===== config.mk =====
export PLATFORM = asap7
export DESIGN_NAME = perf_pkt_gen
export DESIGN_NICKNAME = d
export VERILOG_FILES = /design/src/rtl/perf_pkt_gen.sv
export SDC_FILE = /design/constraint.sdc
export NUM_CORES = 1
export LEC_CHECK = 0
export BUFFER_PORTS_ARGS = -buffer_cell BUFx2_ASAP7_75t_R
export CORE_ASPECT_RATIO = 0.7
export CORE_MARGIN = 1
export CORE_UTILIZATION = 40
export CORNER = WC
export CTS_CLUSTER_SIZE = 20
export DETAILED_ROUTE_END_ITERATION = 8
export GPL_TIMING_DRIVEN = 0
export HOLD_SLACK_MARGIN = 5.0
export PLACE_DENSITY = 0.72
export SYNTH_ARGS = -nofsm -noshare
export SYNTH_HDL_FRONTEND = slang
export SYNTH_SLANG_ARGS = --single-unit

===== constraint.sdc =====
# times in ps, capacitances in fF
create_clock -name clk -period 1440 [get_ports clk]
set_input_delay 432 -clock clk [delete_from_list [all_inputs] [get_ports clk]]
set_output_delay 432 -clock clk [all_outputs]
set_load 3 [all_outputs]

===== src/rtl/perf_pkt_gen.sv =====
`default_nettype none
// ============================================================================
// Module   : perf_pkt_gen
// Purpose  : Timestamped descriptor generator for the perf datapath. Emits
//            cfg_pkt_count descriptors (0 = unlimited) on a valid/ready
//            channel. Flow classes are taken round-robin from
//            cfg_class_mask. Each descriptor carries the timestamp sampled
//            on the edge where its tvalid became or stayed asserted.
// Ports    : clk, rst (async, active-high)
//            enable, cfg_gap, cfg_pkt_count, cfg_class_mask : run control
//            timestamp                                      : time base
//            m_tx_axis_tvalid/tready, m_tx_axis_ts,
//            m_tx_flow_class, m_tx_seq                      : descriptor out
//            sent_count, busy, done                         : status
// Options  : `define PERF_PKT_GEN_JITTER_EN adds an LFSR-based random
//            extension of the inter-packet gap.
// Revision : 1.0 - initial release
// ============================================================================
module perf_pkt_gen #(
    parameter int TS_WIDTH    = 64,
    parameter int CLASS_WIDTH = 5,
    parameter int NUM_CLASS   = 5,
    parameter int GAP_WIDTH   = 16,
    parameter int CNT_WIDTH   = 32
) (
    input  logic                   clk,
    input  logic                   rst,
    input  logic                   enable,
    input  logic [GAP_WIDTH-1:0]   cfg_gap,
    input  logic [CNT_WIDTH-1:0]   cfg_pkt_count,
    input  logic [NUM_CLASS-1:0]   cfg_class_mask,
    input  logic [TS_WIDTH-1:0]    timestamp,
    output logic                   m_tx_axis_tvalid,
    input  logic                   m_tx_axis_tready,
    output logic [TS_WIDTH-1:0]    m_tx_axis_ts,
    output logic [CLASS_WIDTH-1:0] m_tx_flow_class,
    output logic [CNT_WIDTH-1:0]   m_tx_seq,
    output logic [CNT_WIDTH-1:0]   sent_count,
    output logic                   busy,
    output logic                   done
);

    localparam logic [1:0] c_st_idle = 2'd0;
    localparam logic [1:0] c_st_send = 2'd1;
    localparam logic [1:0] c_st_gap  = 2'd2;
    localparam logic [1:0] c_st_done = 2'd3;

    logic [1:0]             r_state;
    logic [GAP_WIDTH-1:0]   r_gap;
    logic [CNT_WIDTH-1:0]   r_pkt_count;
    logic [NUM_CLASS-1:0]   r_mask;
    logic [CLASS_WIDTH-1:0] r_class;
    logic [TS_WIDTH-1:0]    r_ts;
    logic [CNT_WIDTH-1:0]   r_seq;
    logic [CNT_WIDTH-1:0]   r_sent;
    logic [GAP_WIDTH-1:0]   r_gap_cnt;

    logic [CNT_WIDTH-1:0]   w_sent_next;
    logic [GAP_WIDTH-1:0]   w_eff_gap;

    // Lowest set bit of the mask; 0 when the mask is empty.
    function automatic logic [CLASS_WIDTH-1:0] f_lowest_class(input logic [NUM_CLASS-1:0] mask);
        logic [CLASS_WIDTH-1:0] result;
        result = '0;
        for (int i = NUM_CLASS - 1; i >= 0; i--) begin
            if (mask[i]) result = CLASS_WIDTH'(i);
        end
        return result;
    endfunction

    // Next set bit strictly above cur, wrapping to the lowest set bit.
    function automatic logic [CLASS_WIDTH-1:0] f_next_class(input logic [NUM_CLASS-1:0] mask,
                                                            input logic [CLASS_WIDTH-1:0] cur);
        logic [CLASS_WIDTH-1:0] result;
        logic                   found;
        result = f_lowest_class(mask);
        found  = 1'b0;
        for (int i = 0; i < NUM_CLASS; i++) begin
            if (!found && mask[i] && (i > int'(cur))) begin
                result = CLASS_WIDTH'(i);
                found  = 1'b1;
            end
        end
        return result;
    endfunction

    assign w_sent_next = r_sent + 1'b1;

`ifdef PERF_PKT_GEN_JITTER_EN
    logic [15:0]          r_lfsr;
    logic [15:0]          w_lfsr_next;
    logic [GAP_WIDTH:0]   w_gap_sum;

    // Right-shifting Fibonacci form of the x^16+x^14+x^13+x^11+1 polynomial.
    assign w_lfsr_next = {r_lfsr[0] ^ r_lfsr[2] ^ r_lfsr[3] ^ r_lfsr[5], r_lfsr[15:1]};
    // One extra bit of headroom so the sum can saturate instead of wrapping.
    assign w_gap_sum   = {1'b0, r_gap} + (GAP_WIDTH+1)'(r_lfsr[3:0]);
    assign w_eff_gap   = w_gap_sum[GAP_WIDTH] ? {GAP_WIDTH{1'b1}} : w_gap_sum[GAP_WIDTH-1:0];

    always_ff @(posedge clk or posedge rst) begin
        if (rst) begin
            r_lfsr <= 16'hACE1;
        end else if (r_state == c_st_idle && enable && |cfg_class_mask) begin
            r_lfsr <= 16'hACE1;
        end else if (r_state == c_st_send && m_tx_axis_tready) begin
            r_lfsr <= w_lfsr_next;
        end
    end
`else
    assign w_eff_gap = r_gap;
`endif

    always_ff @(posedge clk or posedge rst) begin
        if (rst) begin
            r_state     <= c_st_idle;
            r_gap       <= '0;
            r_pkt_count <= '0;
            r_mask      <= '0;
            r_class     <= '0;
            r_ts        <= '0;
            r_seq       <= '0;
            r_sent      <= '0;
            r_gap_cnt   <= '0;
        end else begin
            case (r_state)
                c_st_idle: begin
                    if (enable && |cfg_class_mask) begin
                        r_gap       <= cfg_gap;
                        r_pkt_count <= cfg_pkt_count;
                        r_mask      <= cfg_class_mask;
                        r_class     <= f_lowest_class(cfg_class_mask);
                        r_sent      <= '0;
                        r_seq       <= '0;
                        r_ts        <= timestamp;
                        r_state     <= c_st_send;
                    end
                end
                c_st_send: begin
                    // Descriptor fields are held until the handshake; enable
                    // is only consulted once the beat has been accepted.
                    if (m_tx_axis_tready) begin
                        r_sent  <= w_sent_next;
                        r_seq   <= r_seq + 1'b1;
                        r_class <= f_next_class(r_mask, r_class);
                        if (r_pkt_count != '0 && w_sent_next == r_pkt_count) begin
                            r_state <= c_st_done;
                        end else if (!enable) begin
                            r_state <= c_st_idle;
                        end else if (w_eff_gap == '0) begin
                            r_ts <= timestamp;
                        end else begin
                            r_gap_cnt <= w_eff_gap;
                            r_state   <= c_st_gap;
                        end
                    end
                end
                c_st_gap: begin
                    if (!enable) begin
                        r_state <= c_st_idle;
                    end else if (r_gap_cnt == GAP_WIDTH'(1)) begin
                        r_ts    <= timestamp;
                        r_state <= c_st_send;
                    end else begin
                        r_gap_cnt <= r_gap_cnt - 1'b1;
                    end
                end
                default: begin
                    if (!enable) r_state <= c_st_idle;
                end
            endcase
        end
    end

    assign m_tx_axis_tvalid = (r_state == c_st_send);
    assign m_tx_axis_ts     = r_ts;
    assign m_tx_flow_class  = r_class;
    assign m_tx_seq         = r_seq;
    assign sent_count       = r_sent;
    assign busy             = (r_state == c_st_send) || (r_state == c_st_gap);
    assign done             = (r_state == c_st_done);

endmodule
`default_nettype wire


==> results.md <==
Place:
- The post-DP HPWL is 4195 microns.
- Once placement completed, the tool counted placed cells totaling 2,198.
- After detailed placement, the total cell area comes to 239.8 sq um.
- The number of buffer cells added on primary ports is 253.
- At the end of routability-driven placement, the weighted congestion stood at 0.5785.

Detailed routing:
- The detail-routed net length per standard cell is 2.527 microns.
- The number of nets with antenna violations after detailed routing is 0.
- In the routed design, unresolved DRC markers number 0.
- For this block, the initial DRC count from the detailed router was 420.
- After detailed routing, the total wire length is 5610 microns.
- The first-pass detailed-route iteration total is 5.
- The number of vias in the routed layout is 17,220.
- The routed via count divided by cell count is 7.758.

Floorplanning:
- From bottom edge to top edge, the die measures 20.95 microns.
- The I/O pin count is 257.
- For this configuration, the core starts out at a cell density of 0.4079.
- After floorplanning, the core was divided into 69 placement rows.
- The overall die width is 29.07 microns.
- The floorplan step defined a die boundary enclosing 608.9 sq um.
- The core footprint is 503.0 sq um.

Clock network:
- The post-cts repair resize count is 0.
- TritonCTS built the clock tree.
- In this run the clock root is driven by a BUFx8_ASAP7_75t_R.
- The clock sink count is 202.
- The maximum count of clock buffers along a single path is 3.
- For the worst-skew pair, the clock arrives at the later sink with an insertion delay of 119 ps.
- The number of setup buffers added after CTS is 0.
- After clock tree synthesis, the clock-pin slew on the worst setup and hold paths is 23 ps.
- Buffers inserted during clock tree synthesis total 14.
- CTS built an H-tree with a depth of 1.
- The number of hold buffers added after CTS was 0.

Setup path:
- The cell type of the slowest stage on the worst timing path is DFFASRHQNx1_ASAP7_75t_R.
- The critical path starts at sent_count[14].
- The highest net fanout along the worst path is 10.
- The worst-case register-to-register setup slack is 501 ps.
- At the worst endpoint, the required time is 1521 ps.
- The largest stage delay on the critical path is 133 ps.
- The kind of end point of the critical path is a flop.
- The signal on the critical path passes through OR3x1 > OR5x1 > OR4x1 > BUFx6f > OR4x1 > XNOR2x1 > OR5x1 > OR3x1 > NOR2x1 > BUFx2 > BUFx2 > OA211x2 > BUFx3.
- Data on the critical path arrives at its endpoint at 1020 ps.
- The startpoint identified for the worst register-to-register timing path is sent_count[14].
- The sort of element at the start of the critical path is a flop.
- The startpoint-to-endpoint class of the critical path is flop to flop.

Yosys:
- The post-synthesis instance area is 205.2 sq um.
- The register area share after synthesis is 0.3732.
- A synthesized cell averages 0.1313 sq um.
- Yosys attributes the largest share of cell area to DFFASRHQNx1_ASAP7_75t_R 37%, OR3x1_ASAP7_75t_R 10%, OA211x2_ASAP7_75t_R 7.8%.
- Among all cell types in the netlist, the one instantiated most often is OR3x1_ASAP7_75t_R.
- The number of storage elements in the synthesis netlist is 202.
- The number of distinct library cell variants in the gate-level netlist after synthesis is 37.
- Synthesis produced a netlist whose cell count is 1,563.
- Among all flip-flop cells after synthesis, the most frequent one is DFFASRHQNx1_ASAP7_75t_R.
- The biggest area contributor in the post-synthesis netlist is DFFASRHQNx1_ASAP7_75t_R.
- After synthesis, the most frequently instantiated cells are 242 x OR3x1_ASAP7_75t_R, 202 x DFFASRHQNx1_ASAP7_75t_R, 170 x INVx1_ASAP7_75t_R, 137 x OA211x2_ASAP7_75t_R, 119 x BUFx2_ASAP7_75t_R.
- The number of warnings printed during yosys synthesis is 1.
- The share of synthesized area in the top cell type comes to 0.3732.
- In the synthesized netlist the async set-or-reset flop fraction comes to 1.000.

Pwr:
- The total design power is 0.8211 mW.
- The largest voltage drop on the vdd net is 2190 uV.
- The analysis attributes to cell leakage a power of 2554 nW.
- Dividing total power by cell area gives a power density of 3351 mW/mm^2.

GRT:
- Entering global routing, the biggest net connects 36 pins.
- Across every metal layer, demand over resource in global routing totals 0.1076.
- The via count of the first global-routing pass is 15,680.
- The first global-routing pass estimated 8460 microns of wire.
- Global routing finished with a remaining overflow of 0.

STA:
- Derived from the worst setup path, the maximum achievable clock frequency is 1.065 GHz.
- The final-report hold violation count was 0.
- Setup repair after global routing left no endpoint under its margin.
- The number of pins with negative max-slew slack in the final report came to 0.
- At the pin with the least slew margin, the transition time is 125.1 ps.
- The worst path in the final design needs a cycle of 939.1 ps, including I/O delays and setup.
- The worst pin sits at a relative slew slack of 0.6092.
- The portion of the clock cycle consumed by the worst path in the final layout is 0.6521.
- The worst setup skew after layout is 11.42 ps.
- The number of setup violations in the final report is 0.

Cells and area:
- The finished cells cover 245.0 sq um.
- For this run, the share of the core covered by cells in the final layout is 0.4872.
- After the last flow step, the layout net total stands at 2,162.
- Of the cells placed in the final design, the portion with a size suffix greater than 1 is 0.3967.
- Excluding fillers, the count of instances in the completed layout stands at 2,220.
- The number of antenna diodes in the final layout is 0.
- The layout has 2,648 filler cells.
- The area added between synthesis and finish is 19.44%.

Run status:
- The run finished with clean final reports.

Min path:
- The kind of path behind the tightest hold check is flop to flop.
- The launch instance of the worst min-delay path is r_gap_cnt[11].

Job:
- The tool flagged a number of max-cap violations equal to 0.
stage by stage:
stage | setup TNS, ps | hold slack [ps] | worst slack [ps]
after floorplan | 0 | 79.59 | 32.36
after global placement | -66787 | 84.57 | -346.8
after detailed placement | 0 | 84.24 | 407.8
after CTS | 0 | 85.91 | 499.2
after global routing | 0 | 90.97 | 471.8
final | 0 | 85.17 | 500.9
metal layers:
| metal | GRT usage | up-vias | part of all wire | wire length, microns |
|---|---|---|---|---|
| M1 | - | 6148 | - | - |
| M2 | 0.2698 | 9527 | 0.37 | 2100 |
| M3 | 0.2022 | 1327 | 0.46 | 2582 |
| M4 | 0.03309 | 221 | 0.12 | 696 |
| M5 | 0.02405 | 0 | 0.041 | 232 |
| M6 | 0 | 0 | 0 | 0 |
| M7 | 0 | - | 0 | 0 |
area by class of cell:
type | instances | area (sq um) | share of cell area
multi-input combinational | 998 | 105.5 | 0.4307
sequential | 202 | 76.57 | 0.3125
timing repair buffer | 260 | 20.69 | 0.08443
buffer | 191 | 15.53 | 0.06337
tie | 204 | 8.923 | 0.03641
inverter | 170 | 7.480 | 0.03052
clock buffer | 22 | 5.278 | 0.02154
tap | 173 | 5.045 | 0.02059
power breakdown:
part / internal [mW] / total [mW] / switching [mW]
clock: 0.0589 / 0.106 / 0.0474
combinational: 0.250 / 0.483 / 0.232
sequential: 0.184 / 0.231 / 0.0471
worst max-delay path: cells and delay by family, from the launching register on:
family / cells / cell delay, ps
xor gates and xnor gates: 1 / 42
buffers and inverters: 4 / 181
DFF: 1 / 133
and+or+nand+nor: 7 / 487
AOI/OAI and AO/OA: 1 / 53
path summary, 6_finish.rpt:
| path | to | cells after the start |
|---|---|---|
| min | r_gap_cnt[11] | 1 |
| min in group asynchronous | m_tx_axis_ts[63] | 2 |
| min reg2reg | r_gap_cnt[11] | 1 |
| max | m_tx_axis_ts[42] | 13 |
| max reg2reg | m_tx_axis_ts[42] | 13 |
| max in group asynchronous | m_tx_seq[30] | 6 |
flip-flops by register name, indices dropped and copies added (netlist names):
signal and count:
m_tx_axis_ts 64, m_tx_flow_class 3, m_tx_seq 32, r_gap_cnt 16
sent_count 32, r_gap 16, r_pkt_count 32, r_state 2
r_mask 5
layout by cell type (no fill, tap or decap), types with 16 or more instances in the layout:
cell type / netlist / routed
BUFx2_ASAP7_75t_R: 119 / 376
OAI22x1_ASAP7_75t_R: 16 / 16
OAI21x1_ASAP7_75t_R: 34 / 34
AO21x1_ASAP7_75t_R: 60 / 60
BUFx16f_ASAP7_75t_R: 0 / 19
NAND2x1_ASAP7_75t_R: 88 / 88
OA211x2_ASAP7_75t_R: 137 / 137
OA21x2_ASAP7_75t_R: 94 / 94
NOR2x1_ASAP7_75t_R: 16 / 16
AND2x2_ASAP7_75t_R: 19 / 19
OR2x2_ASAP7_75t_R: 38 / 38
AND4x1_ASAP7_75t_R: 18 / 18
XNOR2x2_ASAP7_75t_R: 26 / 26
INVx1_ASAP7_75t_R: 170 / 169
OR3x1_ASAP7_75t_R: 242 / 242
OR4x1_ASAP7_75t_R: 25 / 25
BUFx3_ASAP7_75t_R: 62 / 62
AND3x1_ASAP7_75t_R: 50 / 50
TIEHIx1_ASAP7_75t_R: 1 / 202
NAND3x1_ASAP7_75t_R: 68 / 68
DFFASRHQNx1_ASAP7_75t_R: 202 / 202
logic make-up (layout without fill, tap and decap cells):
| family | Yosys count | in the layout | share of synthesized area |
|---|---|---|---|
| AND/OR/NAND/NOR | 588 | 588 | 0.2822 |
| flip-flops | 202 | 202 | 0.3732 |
| XOR/XNOR | 38 | 38 | 0.02978 |
| buffers and inverters | 361 | 643 | 0.1119 |
| AO/OA/AOI/OAI | 372 | 372 | 0.2024 |
| other | 2 | 204 | 0.0004264 |
(Power assumes the default switching activity.)
